### config.mk
export PLATFORM = asap7
export DESIGN_NAME = alu_arbiter
export DESIGN_NICKNAME = d
export VERILOG_FILES = /design/src/rtl/alu_types.sv /design/src/rtl/alu.sv /design/src/rtl/alu_arbiter.sv
export SDC_FILE = /design/constraint.sdc
export NUM_CORES = 1
export LEC_CHECK = 0
export ABC_AREA = 0
export CAP_MARGIN = 20
export CELL_PAD_IN_SITES_DETAIL_PLACEMENT = 0
export CELL_PAD_IN_SITES_GLOBAL_PLACEMENT = 1
export CORE_UTILIZATION = 54
export CORNER = WC
export DETAILED_ROUTE_END_ITERATION = 6
export DONT_BUFFER_PORTS = 1
export PLACE_DENSITY_LB_ADDON = 0.1
export RECOVER_POWER = 50
export SYNTH_ARGS = -nofsm -noshare
export SYNTH_HDL_FRONTEND = slang
export SYNTH_SLANG_ARGS = --single-unit
### constraint.sdc
# times in ps, capacitances in fF
create_clock -name clk -period 1805 [get_ports clk]
set_clock_uncertainty 5 [all_clocks]
set_input_delay 0 -clock clk [delete_from_list [all_inputs] [get_ports clk]]
set_output_delay 0 -clock clk [all_outputs]
set_load 3 [all_outputs]
### src/rtl/alu_types.sv
// Shared ALU types and helpers for the arbitrated ALU.
package alu_types;

    typedef enum logic [1:0] {
        OP_ADD = 2'd0,
        OP_SUB = 2'd1,
        OP_MUL = 2'd2
    } operation_t;

    // Width of a requester index; at least one bit so the index always exists.
    function automatic int unsigned req_idx_w(input int unsigned num_req);
        return (num_req <= 2) ? 1 : $clog2(num_req);
    endfunction

endpackage

### src/rtl/alu.sv
// Two-stage ALU: operand capture stage, then registered result (zero when idle).
module alu
    import alu_types::*;
#(
    parameter int unsigned WIDTH = 6
) (
    input  logic             clk,
    input  logic             rst,
    input  logic             in_valid,
    input  operation_t       op,
    input  logic [WIDTH-1:0] a,
    input  logic [WIDTH-1:0] b,
    output logic [WIDTH:0]   out
);

    logic             s1_valid;
    operation_t       s1_op;
    logic [WIDTH-1:0] s1_a;
    logic [WIDTH-1:0] s1_b;
    logic [WIDTH:0]   result;

    // Stage 1: capture the issued operation.
    always_ff @(posedge clk or posedge rst) begin
        if (rst) begin
            s1_valid <= 1'b0;
            s1_op    <= OP_ADD;
            s1_a     <= '0;
            s1_b     <= '0;
        end else begin
            s1_valid <= in_valid;
            s1_op    <= op;
            s1_a     <= a;
            s1_b     <= b;
        end
    end

    // Result arithmetic, all truncated to WIDTH+1 bits; unknown opcodes yield 0.
    always_comb begin
        result = '0;
        case (s1_op)
            OP_ADD:  result = (WIDTH+1)'(s1_a) + (WIDTH+1)'(s1_b);
            OP_SUB:  result = (WIDTH+1)'(s1_a) - (WIDTH+1)'(s1_b);
            OP_MUL:  result = (WIDTH+1)'(s1_a) * (WIDTH+1)'(s1_b);
            default: result = '0;
        endcase
    end

    // Stage 2: registered result, forced to zero when nothing is in stage 1.
    always_ff @(posedge clk or posedge rst) begin
        if (rst) begin
            out <= '0;
        end else begin
            out <= s1_valid ? result : '0;
        end
    end

endmodule

### src/rtl/alu_arbiter.sv
// Round-robin arbiter sharing one pipelined ALU among NUM_REQ requesters.
module alu_arbiter
    import alu_types::*;
#(
    parameter int unsigned WIDTH   = 6,
    parameter int unsigned NUM_REQ = 4
) (
    input  logic                     clk,
    input  logic                     rst_n,
    input  logic                     enable,
    input  logic [NUM_REQ-1:0]       req_valid,
    output logic [NUM_REQ-1:0]       req_ready,
    input  operation_t               req_op [NUM_REQ],
    input  logic [NUM_REQ*WIDTH-1:0] req_a,
    input  logic [NUM_REQ*WIDTH-1:0] req_b,
    output logic [NUM_REQ-1:0]       rsp_valid,
    output logic [WIDTH:0]           rsp_data,
    output logic                     idle
);

    localparam int unsigned            REQ_IDX_W   = req_idx_w(NUM_REQ);
    localparam logic [REQ_IDX_W:0]     NUM_REQ_EXT = (REQ_IDX_W+1)'(NUM_REQ);
    localparam logic [REQ_IDX_W-1:0]   LAST_IDX    = REQ_IDX_W'(NUM_REQ - 1);

    logic [WIDTH-1:0]     a_arr [NUM_REQ];
    logic [WIDTH-1:0]     b_arr [NUM_REQ];
    logic [REQ_IDX_W-1:0] rr_ptr;
    logic [REQ_IDX_W:0]   cand;
    logic                 grant_found;
    logic [REQ_IDX_W-1:0] grant_idx;
    logic                 alu_valid;
    operation_t           alu_op;
    logic [WIDTH-1:0]     alu_a;
    logic [WIDTH-1:0]     alu_b;
    logic                 alu_rst;
    logic                 t1_valid;
    logic [REQ_IDX_W-1:0] t1_idx;

    // Split the flat operand buses into per-requester slices.
    for (genvar g = 0; g < NUM_REQ; g++) begin : g_unpack
        assign a_arr[g] = req_a[g*WIDTH +: WIDTH];
        assign b_arr[g] = req_b[g*WIDTH +: WIDTH];
    end

    // Round-robin search from rr_ptr; nothing is granted while disabled or in reset.
    always_comb begin
        grant_found = 1'b0;
        grant_idx   = '0;
        req_ready   = '0;
        cand        = '0;
        if (enable && rst_n) begin
            for (int unsigned k = 0; k < NUM_REQ; k++) begin
                cand = {1'b0, rr_ptr} + (REQ_IDX_W+1)'(k);
                if (cand >= NUM_REQ_EXT) begin
                    cand = cand - NUM_REQ_EXT;
                end
                if (!grant_found && req_valid[cand[REQ_IDX_W-1:0]]) begin
                    grant_found = 1'b1;
                    grant_idx   = cand[REQ_IDX_W-1:0];
                end
            end
        end
        if (grant_found) begin
            req_ready[grant_idx] = 1'b1;
        end
    end

    // Steer the winner's operation into the ALU; zeros when nothing transfers.
    always_comb begin
        alu_valid = grant_found;
        alu_op    = OP_ADD;
        alu_a     = '0;
        alu_b     = '0;
        if (grant_found) begin
            alu_op = req_op[grant_idx];
            alu_a  = a_arr[grant_idx];
            alu_b  = b_arr[grant_idx];
        end
    end

    // Pointer moves past the winner after each transfer, holds otherwise.
    always_ff @(posedge clk or negedge rst_n) begin
        if (!rst_n) begin
            rr_ptr <= '0;
        end else if (grant_found) begin
            rr_ptr <= (grant_idx == LAST_IDX) ? '0 : grant_idx + REQ_IDX_W'(1);
        end
    end

    // Tag pipeline tracking the issuer; the second stage is the one-hot response strobe.
    always_ff @(posedge clk or negedge rst_n) begin
        if (!rst_n) begin
            t1_valid  <= 1'b0;
            t1_idx    <= '0;
            rsp_valid <= '0;
        end else begin
            t1_valid  <= grant_found;
            t1_idx    <= grant_idx;
            rsp_valid <= '0;
            if (t1_valid) begin
                rsp_valid[t1_idx] <= 1'b1;
            end
        end
    end

    assign idle    = ~t1_valid & ~(|rsp_valid) & ~grant_found;
    assign alu_rst = ~rst_n;

    alu #(
        .WIDTH(WIDTH)
    ) u_alu (
        .clk     (clk),
        .rst     (alu_rst),
        .in_valid(alu_valid),
        .op      (alu_op),
        .a       (alu_a),
        .b       (alu_b),
        .out     (rsp_data)
    );

endmodule
==> metrics.md, run 1 <==
| Metric | Value |
|---|---|
| CTS H-Tree Depth | `2` |
| Post-synthesis cell area | `40.1 sq um` |
| Type of the worst setup path | `reg -> reg` |
| Status | `finished, final reports clean` |
| Area of the placeable core | `71.9 sq um` |
| Largest net degree at the start of global routing | `31` |
| Slew of the pin with the lowest slew margin | `207 ps` |
| Leakage power of the design | `~490 nW` |
| Total clock buffers created by CTS | `5` |
| Count of final hold-check violations | `0` |
| Standard-cell rows | `31` |
| Distinct cell type count after synthesis | `36` |
| Die span in x | `10.6 microns` |
| Final Non-Filler Cells | `421` |
| Number of sinks handled by clock tree synthesis | `30` |
| Reg-to-reg endpoint | `u_alu.out[6]` |
| Slack of the worst reg-to-reg path | `~920 ps` |
| Wire length of the first global-routing pass | `roughly 1.1 mm` |
| Clock Tree Buf Depth | `2` |
| Total global routing track utilization | `0.0768` |
| Count of placed standard cells including taps | `roughly 360` |
| WP data arrival | `926 ps` |
| Count of cells resized by post-cts repair | `0` |
| Final weighted congestion in routability-driven placement | `around 0.56` |
| RSZ-0062 raised after global routing | `no` |
| Avg Inst Size Synth | `0.138 sq um` |
| Worst supply voltage drop on vdd | `337 uV` |
| Depth of the most critical reg-to-reg path | `14` |
| Vias per cell | `6.21` |
| TritonCTS clock tree | `built` |
| Count of input and output buffers | `0` |
| Upper clock frequency limit | `1140 MHz` |
| Area leader, netlist | `DFFASRHQNx1` |
| Area of the die | `113 sq um` |
| CTS Root Cell | `BUFx2` |
| Worst setup startpoint | `u_alu.s1_b[0]` |
| Post-synthesis sequential element count | `30` |
| Max-slew violations | `0` |
| Clk Latency, worst-skew pair | `approximately 76 ps` |
| Total of warnings raised by yosys | `1` |
| Worst Setup End Kind | `flip-flop` |
| Final routed DRC violation total | `0` |
| Share of Yosys cell area claimed by the top area cell type | `0.284` |
| Final layout net count | `433` |
| Count of antenna-violating nets left after detailed routing | `0` |
| Global-route congestion overflow total | `0` |
| Growth of design area from synthesis to finish | `12.8%` |
| Minimum clock period after layout | `880 ps` |
| Vias in the first global route | `between 2000 and 3000` |
| Startpoint class of the critical path | `flip-flop` |
| Share of the yosys chip area belonging to registers | `0.284` |
| Iteration-0 DRC Markers | `37` |
| Detailed-placement wirelength estimate | `approximately 540 microns` |
| Y dimension of the die | `between 10 and 15 microns` |
| Fraction of final layout cells sized beyond drive strength 1 | `0.457` |
| Final Cycle Share | `0.488` |
| Required time of the critical path | `1851 ps` |
| Clock transition at the register clock pins on the worst setup and hold paths after CTS | `47 ps` |
| Number of iterations in the first detailed-routing pass | `4` |
| Drt total wl | `663 microns` |
| Setup crit end | `u_alu.out[6]` |
| Total of endpoints with negative setup slack in the final report | `0` |
| Worst R2R Start | `u_alu.s1_b[0]` |
| Min Hold Slack | `6.47 ps` |
| TNS Setup | `0 ps` |
| Diode count | `0` |
| Max Cap Viol | `0` |
| Cell types with the largest area share after synthesis | `DFFASRHQNx1, XNOR2x2, AO222x2` |
| Total power per unit cell area | `approximately 1300 nW/um^2` |
| Initial core utilization | `0.558` |
| Worst Hold Class | `in -> reg` |
| Routed WL per cell | `approximately 1.6 microns` |
| I/O pin count | `79` |
| Worst relative slew slack | `0.354` |
| Detailed-route via count | `2613` |
| Worst Path Max Fanout | `13` |
| Gate Count Post-Synth | `291` |
## worst max-delay path, cell delays in order (launching register included)
cell and delay [ps]:
DFFASRHQNx1 170, NOR2x1 63, FAx1 112, XOR2x2 70, FAx1 52, INVx1 29, FAx1 38, INVx1 29
FAx1 39, XNOR2x2 65, XNOR2x1 31, XNOR2x2 46, XNOR2x1 35, XNOR2x1 34, AO32x1 38
## report_power, final
| group | internal (mW) | switching, mW |
|---|---|---|
| Clock | 0.00385 | 0.00510 |
| Sequential | 0.0130 | 0.00315 |
| Combinational | 0.0195 | 0.0143 |
## how the worst min path moves through the flow
stage / from / endpoint / slack (ps) / depth (start not counted)
CTS: req_a[4] / u_alu.s1_a[4] / 4 / 4
finish: req_a[0] / u_alu.s1_a[0] / 6 / 4
floorplan: rst_n / rr_ptr[0] / -33 / 0
global route: req_a[0] / u_alu.s1_a[0] / 1 / 4
detailed placement: rst_n / rr_ptr[1] / -32 / 0
global placement: rst_n / rr_ptr[0] / -32 / 0
## registers in the layout, indices dropped and copies added, names as in the netlist
register        cells
u_alu.s1_a          6
rsp_valid           4
u_alu.s1_valid      1
t1_idx              2
u_alu.s1_b          6
u_alu.s1_op         2
u_alu.out           7
rr_ptr              2
## area by class of cell
class,instances,area (sq um)
Tie cell,30,1.31
Timing Repair Buffer,54,3.94
Sequential cell,30,11.4
Tap cell,62,1.81
Inverter,36,1.59
Clock inverter,1,0.0729
Multi-Input combinational cell,202,24.6
Clock buffer,6,0.539
Fill cell,415,26.6
## cells in the mapped netlist, drive strengths merged
cell type,instances
TIEHI,1
OA22,1
AND2,42
AND3,9
DFFASRHQN,30
INV,36
OAI21,5
AOI21,1
AOI221,1
OA21,6
OA211,3
AO22,3
MAJ,5
OR2,7
NOR2,27
AND4,2
BUF,22
XOR2,8
OR4,1
AO222,14
FA,11
AO21,23
NAND2,2
XNOR2,22
OR3,5
AO32,4
## cells in the final DEF, fill, tap and decap left out, drive strengths merged, types with 2 or more instances in the layout
cell / n
XOR2: 8
XNOR2: 22
AO222: 14
FA: 11
AO32: 4
OR2: 7
OR3: 5
AO21: 23
MAJ: 5
OA21: 6
NAND2: 2
INV: 37
DFFASRHQN: 30
AND2: 42
BUF: 60
OA211: 3
NOR2: 27
OAI21: 5
AND3: 9
TIEHI: 30
AND4: 2
AO22: 3
## repair_timing
action                                 4_1_cts  5_1_grt
hold buffers                                53        0
endpoints found under the hold margin       49        0
setup buffers                                0        0
## metrics by stage
step | total power, mW | utilization | setup slack (ps) | cell area (sq um)
floorplan | 0.0478 | - | 951 | 41.4
detailed placement | 0.0468 | 0.567 | 923 | 40.8
global route | 0.0622 | 0.629 | 884 | 45.2
CTS | 0.0598 | 0.629 | 921 | 45.2
global placement | 0.0466 | 0.567 | 930 | 40.8
finish | 0.0595 | 0.629 | 925 | 45.2
## routing by layer
layer	track usage	wire [microns]	vias up
M7	0	0	-
M6	0	0	0
M5	0.0325	33	0
M4	0.0479	86	36
M3	0.150	312	150
M2	0.148	230	1395
M1	-	-	1032
## cell families (layout without fill, tap and decap cells)
group                      count (synthesis)  in the layout  synth area share
and+or+nand+nor                           95             95             0.235
xor gates and xnor gates                  30             30             0.123
AOI/OAI and AO/OA                         61             61             0.183
other                                      1             30           0.00109
buffers and inverters                     58             97             0.102
DFF                                       30             30             0.284
adders and majority gates                 16             16            0.0724
Power figures use the tool's default switching activity.
==> inputs of run 2 (changes only) <==
--- a/config.mk
+++ b/config.mk
@@ -5,11 +5,11 @@
 export SDC_FILE = /design/constraint.sdc
 export NUM_CORES = 1
 export LEC_CHECK = 0
-export ABC_AREA = 0
+export ABC_AREA = 1
 export CAP_MARGIN = 20
 export CELL_PAD_IN_SITES_DETAIL_PLACEMENT = 0
 export CELL_PAD_IN_SITES_GLOBAL_PLACEMENT = 1
-export CORE_UTILIZATION = 54
+export CORE_UTILIZATION = 45
 export CORNER = WC
 export DETAILED_ROUTE_END_ITERATION = 6
 export DONT_BUFFER_PORTS = 1
==> constraint.sdc (replaced) <==
# times in ps, capacitances in fF
create_clock -name clk -period 745 [get_ports clk]
set_clock_uncertainty 5 [all_clocks]
set_input_delay 0 -clock clk [delete_from_list [all_inputs] [get_ports clk]]
set_output_delay 0 -clock clk [all_outputs]
set_load 3 [all_outputs]
==> run 2 against run 1 <==
Net effect: sequential share of layout area decreased by 8.2 points; combinational power rose to 5.1 times the previous value; die area increased by 49%; synthesized area up 34%; first-iteration DRC count grew 27%; critical path type unchanged; critical endpoint unchanged; largest cell class unchanged; highest routed layer unchanged.
==> metrics.md, run 2 <==
| Metric | Value |
|---|---|
| Worst R2R Start | `u_alu.s1_a[4] (was u_alu.s1_b[0])` |
| Diode count | `0 (unchanged)` |
| Wire length of the first global-routing pass | `1.84 mm (was 1.11 mm)` |
| Total design power | `246 uW (was 59.5 uW)` |
| Worst Path Max Fanout | `3 (was 13)` |
| Total global routing track utilization | `0.0829 (was 0.0768)` |
| Top library cells by usage in the layout, fill and taps aside | `BUFx2, INVx1, AOI21x1 (was BUFx2, INVx1, DFFASRHQNx1, TIEHIx1, AND2x2)` |
| Combinational family with the most area after synthesis | `compound AO/OA/AOI/OAI gates (was simple AND/OR/NAND/NOR gates)` |
| Most common cell after layout, fill and taps aside | `BUFx2 (unchanged)` |
| Count of antenna-violating nets left after detailed routing | `0 (unchanged)` |
| Iteration-0 DRC Markers | `47 (was 37)` |
| Slack of the worst reg-to-reg path | `5 ps (was 925 ps)` |
| Largest register by flop count | `u_alu.out (unchanged)` |
| Total clock buffers created by CTS | `5 (unchanged)` |
| RSZ-0062 raised after global routing | `yes (was no)` |
| Number of iterations in the first detailed-routing pass | `3 (was 4)` |
| Post-placement setup slack | `-2.10 ps (was 923 ps)` |
| Avg Inst Size Synth | `0.117 sq um (was 0.138 sq um)` |
| Post-synthesis share of cell area spent on and, or, nand and nor gates | `0.168 (was 0.235)` |
| I/O pin count | `79 (unchanged)` |
| Leakage power of the design | `721 nW (was 489 nW)` |
| Final layout net count | `699 (was 433)` |
| Top Registers | `u_alu.out: 7 flops, u_alu.s1_a: 6 flops, u_alu.s1_b: 6 flops (unchanged)` |
| Vias in the first global route | `4118 (was 2564)` |
| Global-route congestion overflow total | `0 (unchanged)` |
| Area of the die | `168 sq um (was 113 sq um)` |
| Number of sinks handled by clock tree synthesis | `30 (unchanged)` |
| Drt total wl | `1.06 mm (was 663 microns)` |
| Worst relative slew slack | `0.233 (was 0.354)` |
| Final Cycle Share | `0.993 (was 0.488)` |
| Upper clock frequency limit | `1350 MHz (was 1140 MHz)` |
| Cell area after layout | `67.2 sq um (was 45.2 sq um)` |
| Adder-cell area share of the yosys netlist | `0.0465 (was 0.0724)` |
| WL M4 | `82 microns (was 86 microns)` |
| Total of warnings raised by yosys | `1 (unchanged)` |
| Total length of routed M3 wires | `558 microns (was 312 microns)` |
| Commonest cells in the netlist | `INVx1, AOI21x1, OAI21x1, NOR2x1, DFFASRHQNx1 (was INVx1, DFFASRHQNx1, AND2x2, NOR2x1, AO21x1)` |
| Die span in x | `12.9 microns (was 10.6 microns)` |
| Commonest register cell after synthesis | `DFFASRHQNx1 (unchanged)` |
| Slew of the pin with the lowest slew margin | `245 ps (was 207 ps)` |
| Share of the yosys chip area belonging to registers | `0.211 (was 0.284)` |
| Final weighted congestion in routability-driven placement | `0.565 (was 0.560)` |
| Flip-flop count of the largest register after layout | `7 (unchanged)` |
| Dpl cell area | `56.6 sq um (was 40.8 sq um)` |
| Largest net degree at the start of global routing | `31 (unchanged)` |
| Detailed-placement wirelength estimate | `867 microns (was 543 microns)` |
| Area share of xor/xnor cells in the synthesized design | `0.0628 (was 0.123)` |
| Required time of the critical path | `785 ps (was 1851 ps)` |
| Area of the placeable core | `118 sq um (was 71.9 sq um)` |
| Status | `finished, final reports clean (unchanged)` |
| Async set-reset flop share out of synthesis | `1.00 (unchanged)` |
| Share of Yosys cell area claimed by the top area cell type | `0.211 (was 0.284)` |
| Vias per cell | `5.75 (was 6.21)` |
| Detailed-route via count | `4059 (was 2613)` |
| Max Cap Viol | `0 (unchanged)` |
| Clock transition at the register clock pins on the worst setup and hold paths after CTS | `31 ps (was 47 ps)` |
| Max-slew violations | `0 (unchanged)` |
| CTS H-Tree Depth | `2 (unchanged)` |
| Gate Count Post-Synth | `461 (was 291)` |
| Worst Setup End Kind | `flip-flop (unchanged)` |
| WP data arrival | `780 ps (was 926 ps)` |
| Type of the worst setup path | `reg -> reg (unchanged)` |
| Post-synthesis sequential element count | `30 (unchanged)` |
| Routed WL per cell | `1.50 microns (was 1.57 microns)` |
| Depth of the most critical reg-to-reg path | `13 (was 14)` |
| Count of final hold-check violations | `0 (unchanged)` |
| Standard-cell rows | `40 (was 31)` |
| Count of input and output buffers | `0 (unchanged)` |
| Y dimension of the die | `12.9 microns (was 10.6 microns)` |
| Worst Hold Class | `in -> async (was in -> reg)` |
| Clk Latency, worst-skew pair | `78 ps (was 76 ps)` |
| Wire length on M2 | `391 microns (was 230 microns)` |
| Area leader, netlist | `DFFASRHQNx1 (unchanged)` |
| Worst supply voltage drop on vdd | `1590 uV (was 337 uV)` |
| Final Worst Setup Slack | `5.07 ps (was 925 ps)` |
| Initial core utilization | `0.457 (was 0.558)` |
| TritonCTS clock tree | `built (unchanged)` |
| Startpoint class of the critical path | `flip-flop (unchanged)` |
| Clock Tree Buf Depth | `2 (unchanged)` |
| Fraction of final layout cells sized beyond drive strength 1 | `0.345 (was 0.457)` |
| Most common cell in the netlist | `INVx1 (unchanged)` |
| CTS Root Cell | `BUFx4 (was BUFx2)` |
| Total power per unit cell area | `3660 nW/um^2 (was 1310 nW/um^2)` |
| Post-synthesis cell area | `53.9 sq um (was 40.1 sq um)` |
| Cell types with the largest area share after synthesis | `DFFASRHQNx1, AOI21x1, OAI21x1 (was DFFASRHQNx1, XNOR2x2, AO222x2)` |
| Total of endpoints with negative setup slack in the final report | `0 (unchanged)` |
| Reg-to-reg endpoint | `u_alu.out[6] (unchanged)` |
| Growth of design area from synthesis to finish | `24.8% (was 12.8%)` |
| Final routed DRC violation total | `0 (unchanged)` |
| Area fraction in compound gates after synthesis | `0.357 (was 0.183)` |
| Worst setup startpoint | `u_alu.s1_a[4] (was u_alu.s1_b[0])` |
| Distinct cell type count after synthesis | `34 (was 36)` |
| Minimum clock period after layout | `740 ps (was 880 ps)` |
-- run 2: cell count changes in the layout (fill, tap and decap cells not counted), moves of 15 or more --
| cell | delta |
|---|---|
| AOI21x1 | +60 |
| BUFx2 | +88 |
| NOR2x1 | +20 |
| AOI211x1 | +28 |
| NAND2x1 | +21 |
| AND2x2 | -15 |
| OAI21x1 | +43 |
| AND2x4 | -15 |
| INVx1 | +71 |
-- run 2: final cells by class --
type / instances / area, sq um
tie cells: 30 / 1.31
inverters: 112 / 5.15
well taps: 80 / 2.33
clock buffers: 7 / 0.889
flip-flops and latches: 30 / 11.4
fillers: 674 / 50.6
clock inverters: 1 / 0.0875
repair buffers: 158 / 11.8
multi-input cells: 288 / 34.3
-- run 2: how the worst max path moves through the flow --
stage              endpoint  slack, ps  cells past startpoint
6_report       u_alu.out[6]          5                     13
5_1_grt        u_alu.out[6]        -25                     16
4_1_cts        u_alu.out[6]        0.5                     13
3_5_place_dp   u_alu.out[6]         -2                     13
3_3_place_gp   u_alu.out[6]          8                     13
2_1_floorplan  u_alu.out[6]          1                     15
-- run 2: cell families (layout without fill, tap and decap cells) --
kind of cell	Yosys count	in the layout
xor+xnor	21	21
simple gates	100	100
flops	30	30
other cells	1	30
fa+ha+maj	13	13
compound gates	154	154
buf+inv	142	278
-- run 2: metrics by stage --
stage,TNS (ps),hold slack [ps],utilization,std cells
global placement,0,-31.6,0.481,570
detailed placement,-2.10,-31.7,0.481,570
global route,-25.3,5.96,0.571,706
floorplan,0,-33.2,-,490
CTS,0,5.27,0.569,705
finish,0,0.829,0.571,706
-- run 2: metal layers --
metal,vias up,track usage,share of wire
M4,30,0.0256,0.077
M3,172,0.180,0.53
M2,2141,0.182,0.37
M1,1716,-,-
M5,0,0.0136,0.025
M6,0,0,0
M7,-,0,0
-- run 2: worst max-delay path, cell delays in order (launching register included) --
cell and delay (ps):
DFFASRHQNx1 108, NOR2x1 37, XOR2x2 56, XNOR2x2 56, FAx1 95, FAx1 83
INVx1 29, FAx1 32, XOR2x2 57, XOR2x2 41, XOR2x2 44, AOI21x1 22
OAI21x1 21, AOI21x1 19
-- run 2: power by group --
part           switching (mW)  total (mW)  internal [mW]
logic                   0.105       0.174         0.0675
clock network          0.0134      0.0313         0.0179
registers             0.00611      0.0413         0.0351
total                   0.125       0.246          0.120
-- run 2: what timing repair did --
item / CTS / global route
hold buffers: 119 / 0
setup endpoints to repair: 1 / 6
resized for setup: 2 / 6
endpoints found under the hold margin: 45 / 0
setup buffers: 8 / 1
pin swaps: 12 / 6
==> inputs of run 3 (changes only) <==
==> constraint.sdc (replaced) <==
# times in ps, capacitances in fF
create_clock -name clk -period 745 [get_ports clk]
set_clock_uncertainty 5 [all_clocks]
set_input_delay 223.5 -clock clk [delete_from_list [all_inputs] [get_ports clk]]
set_output_delay 223.5 -clock clk [all_outputs]
set_load 3 [all_outputs]
==> run 3 against run 2 <==
Net effect: combinational power down 4%; routed wire length down 4.1%; flip-flop and latch count unchanged; non-clock buffer count down 114; register-to-register slack about the same; largest cell class unchanged; highest routed layer unchanged.
==> metrics.md, run 3 (same netlist as run 2, synthesis figures left out) <==
| Metric | Value |
|---|---|
| TritonCTS clock tree | `built (unchanged)` |
| Slack of the worst reg-to-reg path | `6 ps (was 5 ps)` |
| Fraction of power consumed by combinational cells | `0.715 (was 0.705)` |
| CTS H-Tree Depth | `2 (unchanged)` |
| Worst Path Max Fanout | `4 (was 3)` |
| Iteration-0 DRC Markers | `53 (was 47)` |
| Setup crit end | `u_alu.out[6] (unchanged)` |
| Worst setup startpoint | `u_alu.s1_a[3] (was u_alu.s1_a[4])` |
| Initial core utilization | `0.457 (unchanged)` |
| Filler cells | `678 (was 674)` |
| Post-CTS Hold Buffers | `0 (was 119)` |
| Upper clock frequency limit | `1350 MHz (about the same)` |
| Area of the placeable core | `118 sq um (unchanged)` |
| Status | `finished, final reports clean (unchanged)` |
| Depth of the most critical reg-to-reg path | `13 (unchanged)` |
| Detailed-route via count | `3700 (was 4059)` |
| Proportion of total power due to net switching | `0.525 (was 0.508)` |
| Total clock buffers created by CTS | `5 (unchanged)` |
| Fraction of power consumed by sequential logic | `0.173 (was 0.168)` |
| Minimum clock period after layout | `739 ps (was 740 ps)` |
| Type of the worst setup path | `reg -> reg (unchanged)` |
| Fraction of final layout cells sized beyond drive strength 1 | `0.204 (was 0.345)` |
| Number of sinks handled by clock tree synthesis | `30 (unchanged)` |
| Switching power total | `123 uW (was 125 uW)` |
| Total global routing track utilization | `0.0772 (was 0.0829)` |
| Count of input and output buffers | `0 (unchanged)` |
| Count of antenna-violating nets left after detailed routing | `0 (unchanged)` |
| Y dimension of the die | `12.9 microns (unchanged)` |
| Total of endpoints with negative setup slack in the final report | `0 (unchanged)` |
| Largest net degree at the start of global routing | `32 (was 31)` |
| Final weighted congestion in routability-driven placement | `0.550 (was 0.565)` |
| Global-route congestion overflow total | `0 (unchanged)` |
| I/O pin count | `79 (unchanged)` |
| Detailed-placement wirelength estimate | `834 microns (was 867 microns)` |
| Internal power consumption | `110 uW (was 120 uW)` |
| Vias per cell | `6.26 (was 5.75)` |
| Leakage power of the design | `585 nW (was 721 nW)` |
| Worst R2R Start | `u_alu.s1_a[3] (was u_alu.s1_a[4])` |
| Top library cells by usage in the layout, fill and taps aside | `INVx1, AOI21x1, OAI21x1 (was BUFx2, INVx1, AOI21x1)` |
| TNS Setup | `0 ps (unchanged)` |
| Die span in x | `12.9 microns (unchanged)` |
| Worst Hold Class | `reg -> reg (was in -> async)` |
| Flip-flop count of the largest register after layout | `7 (unchanged)` |
| Startpoint class of the critical path | `flip-flop (unchanged)` |
| Required time of the critical path | `785 ps (about the same)` |
| Area of the die | `168 sq um (unchanged)` |
| Wire length of the first global-routing pass | `1.69 mm (was 1.84 mm)` |
| Worst Setup End Kind | `flip-flop (unchanged)` |
| Total power per unit cell area | `3930 nW/um^2 (was 3660 nW/um^2)` |
| Most common cell after layout, fill and taps aside | `INVx1 (was BUFx2)` |
| Number of iterations in the first detailed-routing pass | `5 (was 3)` |
| Drt total wl | `1.02 mm (was 1.06 mm)` |
| Relative contribution of the clock network to total power | `0.112 (was 0.127)` |
| Final routed DRC violation total | `0 (unchanged)` |
| Diode count | `0 (unchanged)` |
| Count of final hold-check violations | `0 (unchanged)` |
| Routed WL per cell | `1.72 microns (was 1.50 microns)` |
| Max-slew violations | `0 (unchanged)` |
| Final Cycle Share | `0.992 (was 0.993)` |
| WP data arrival | `779 ps (was 780 ps)` |
| Worst hold stages | `1` |
| Worst relative slew slack | `0.272 (was 0.233)` |
| Largest register by flop count | `u_alu.out (unchanged)` |
| Max Cap Viol | `0 (unchanged)` |
| Vias in the first global route | `3614 (was 4118)` |
| Clock Tree Buf Depth | `2 (unchanged)` |
| Reg-to-reg endpoint | `u_alu.out[6] (unchanged)` |
| Clk Latency, worst-skew pair | `78 ps (about the same)` |
| Worst supply voltage drop on vdd | `1740 uV (was 1590 uV)` |
| RSZ-0062 raised after global routing | `yes (unchanged)` |
| Clock transition at the register clock pins on the worst setup and hold paths after CTS | `30 ps (was 31 ps)` |
| Total design power | `234 uW (was 246 uW)` |
| CTS Root Cell | `BUFx4 (unchanged)` |
| Slew of the pin with the lowest slew margin | `233 ps (was 245 ps)` |
| Top Registers | `u_alu.out: 7 flops, u_alu.s1_a: 6 flops, u_alu.s1_b: 6 flops (unchanged)` |
| Standard-cell rows | `40 (unchanged)` |
| Growth of design area from synthesis to finish | `10.5% (was 24.8%)` |
| Final layout net count | `585 (was 699)` |
==> run 3: worst max-delay path: stages, from the launching register on <==
cell	delay [ps]
DFFASRHQNx1	113
NOR2x1	43
XOR2x2	57
XNOR2x2	55
FAx1	85
FAx1	82
INVx1	29
FAx1	32
XOR2x2	57
XOR2x2	41
XOR2x2	44
AOI21x1	23
OAI21x1	21
AOI21x1	18
==> run 3: worst min path at each step <==
stage,startpoint,endpoint,slack [ps]
2_1_floorplan,t1_idx[0],rsp_valid[0],95
3_3_place_gp,t1_idx[0],rsp_valid[0],101
3_5_place_dp,t1_idx[0],rsp_valid[0],101
4_1_cts,t1_idx[0],rsp_valid[0],97
5_1_grt,t1_idx[0],rsp_valid[0],99
6_report,t1_idx[0],rsp_valid[0],97
==> run 3: power by group through the flow <==
stage	clock network (mW)	registers, mW	logic (mW)
2_1_floorplan	0	0.0414	0.150
3_3_place_gp	0	0.0412	0.155
3_5_place_dp	0	0.0414	0.154
4_1_cts	0.0267	0.0405	0.159
5_1_grt	0.0280	0.0409	0.176
6_report	0.0262	0.0404	0.167
==> run 3: timing repair <==
item                                    CTS  global route
endpoints found under the hold margin     0             0
gates resized for setup                   6            12
setup buffers                             6            10
pin swaps                                 3            15
endpoints found under the setup margin    5             5
==> run 3: layout make-up <==
type	count	area (sq um)	area share
tie cells	30	1.31	0.0220
multi-input cells	288	34.8	0.584
clock inverters	1	0.0729	0.00122
repair buffers	44	3.85	0.0646
inverters	112	5.18	0.0869
clock buffers	6	0.685	0.0115
flip-flops and latches	30	11.4	0.191
well taps	80	2.33	0.0392
==> run 3: routing by layer <==
| layer | vias to the layer above | track usage | part of all wire | routed length (microns) |
|---|---|---|---|---|
| M1 | 1486 | - | - | - |
| M2 | 2010 | 0.179 | 0.38 | 391 |
| M3 | 170 | 0.152 | 0.50 | 506 |
| M4 | 34 | 0.0309 | 0.095 | 97 |
| M5 | 0 | 0.0163 | 0.020 | 20 |
| M6 | 0 | 0 | 0 | 0 |
| M7 | - | 0 | 0 | 0 |
==> run 3: metrics by stage <==
step	worst slack [ps]	area, sq um	instances	utilization	hold WS (ps)
6_report	5.68	59.6	591	0.506	96.7
5_1_grt	-27.4	59.6	591	0.506	99.4
4_1_cts	0.943	58.2	581	0.494	97.5
3_5_place_dp	-3.44	56.7	568	0.481	101
3_3_place_gp	1.43	56.7	568	0.481	101
2_1_floorplan	-5.23	55.5	490	-	94.7
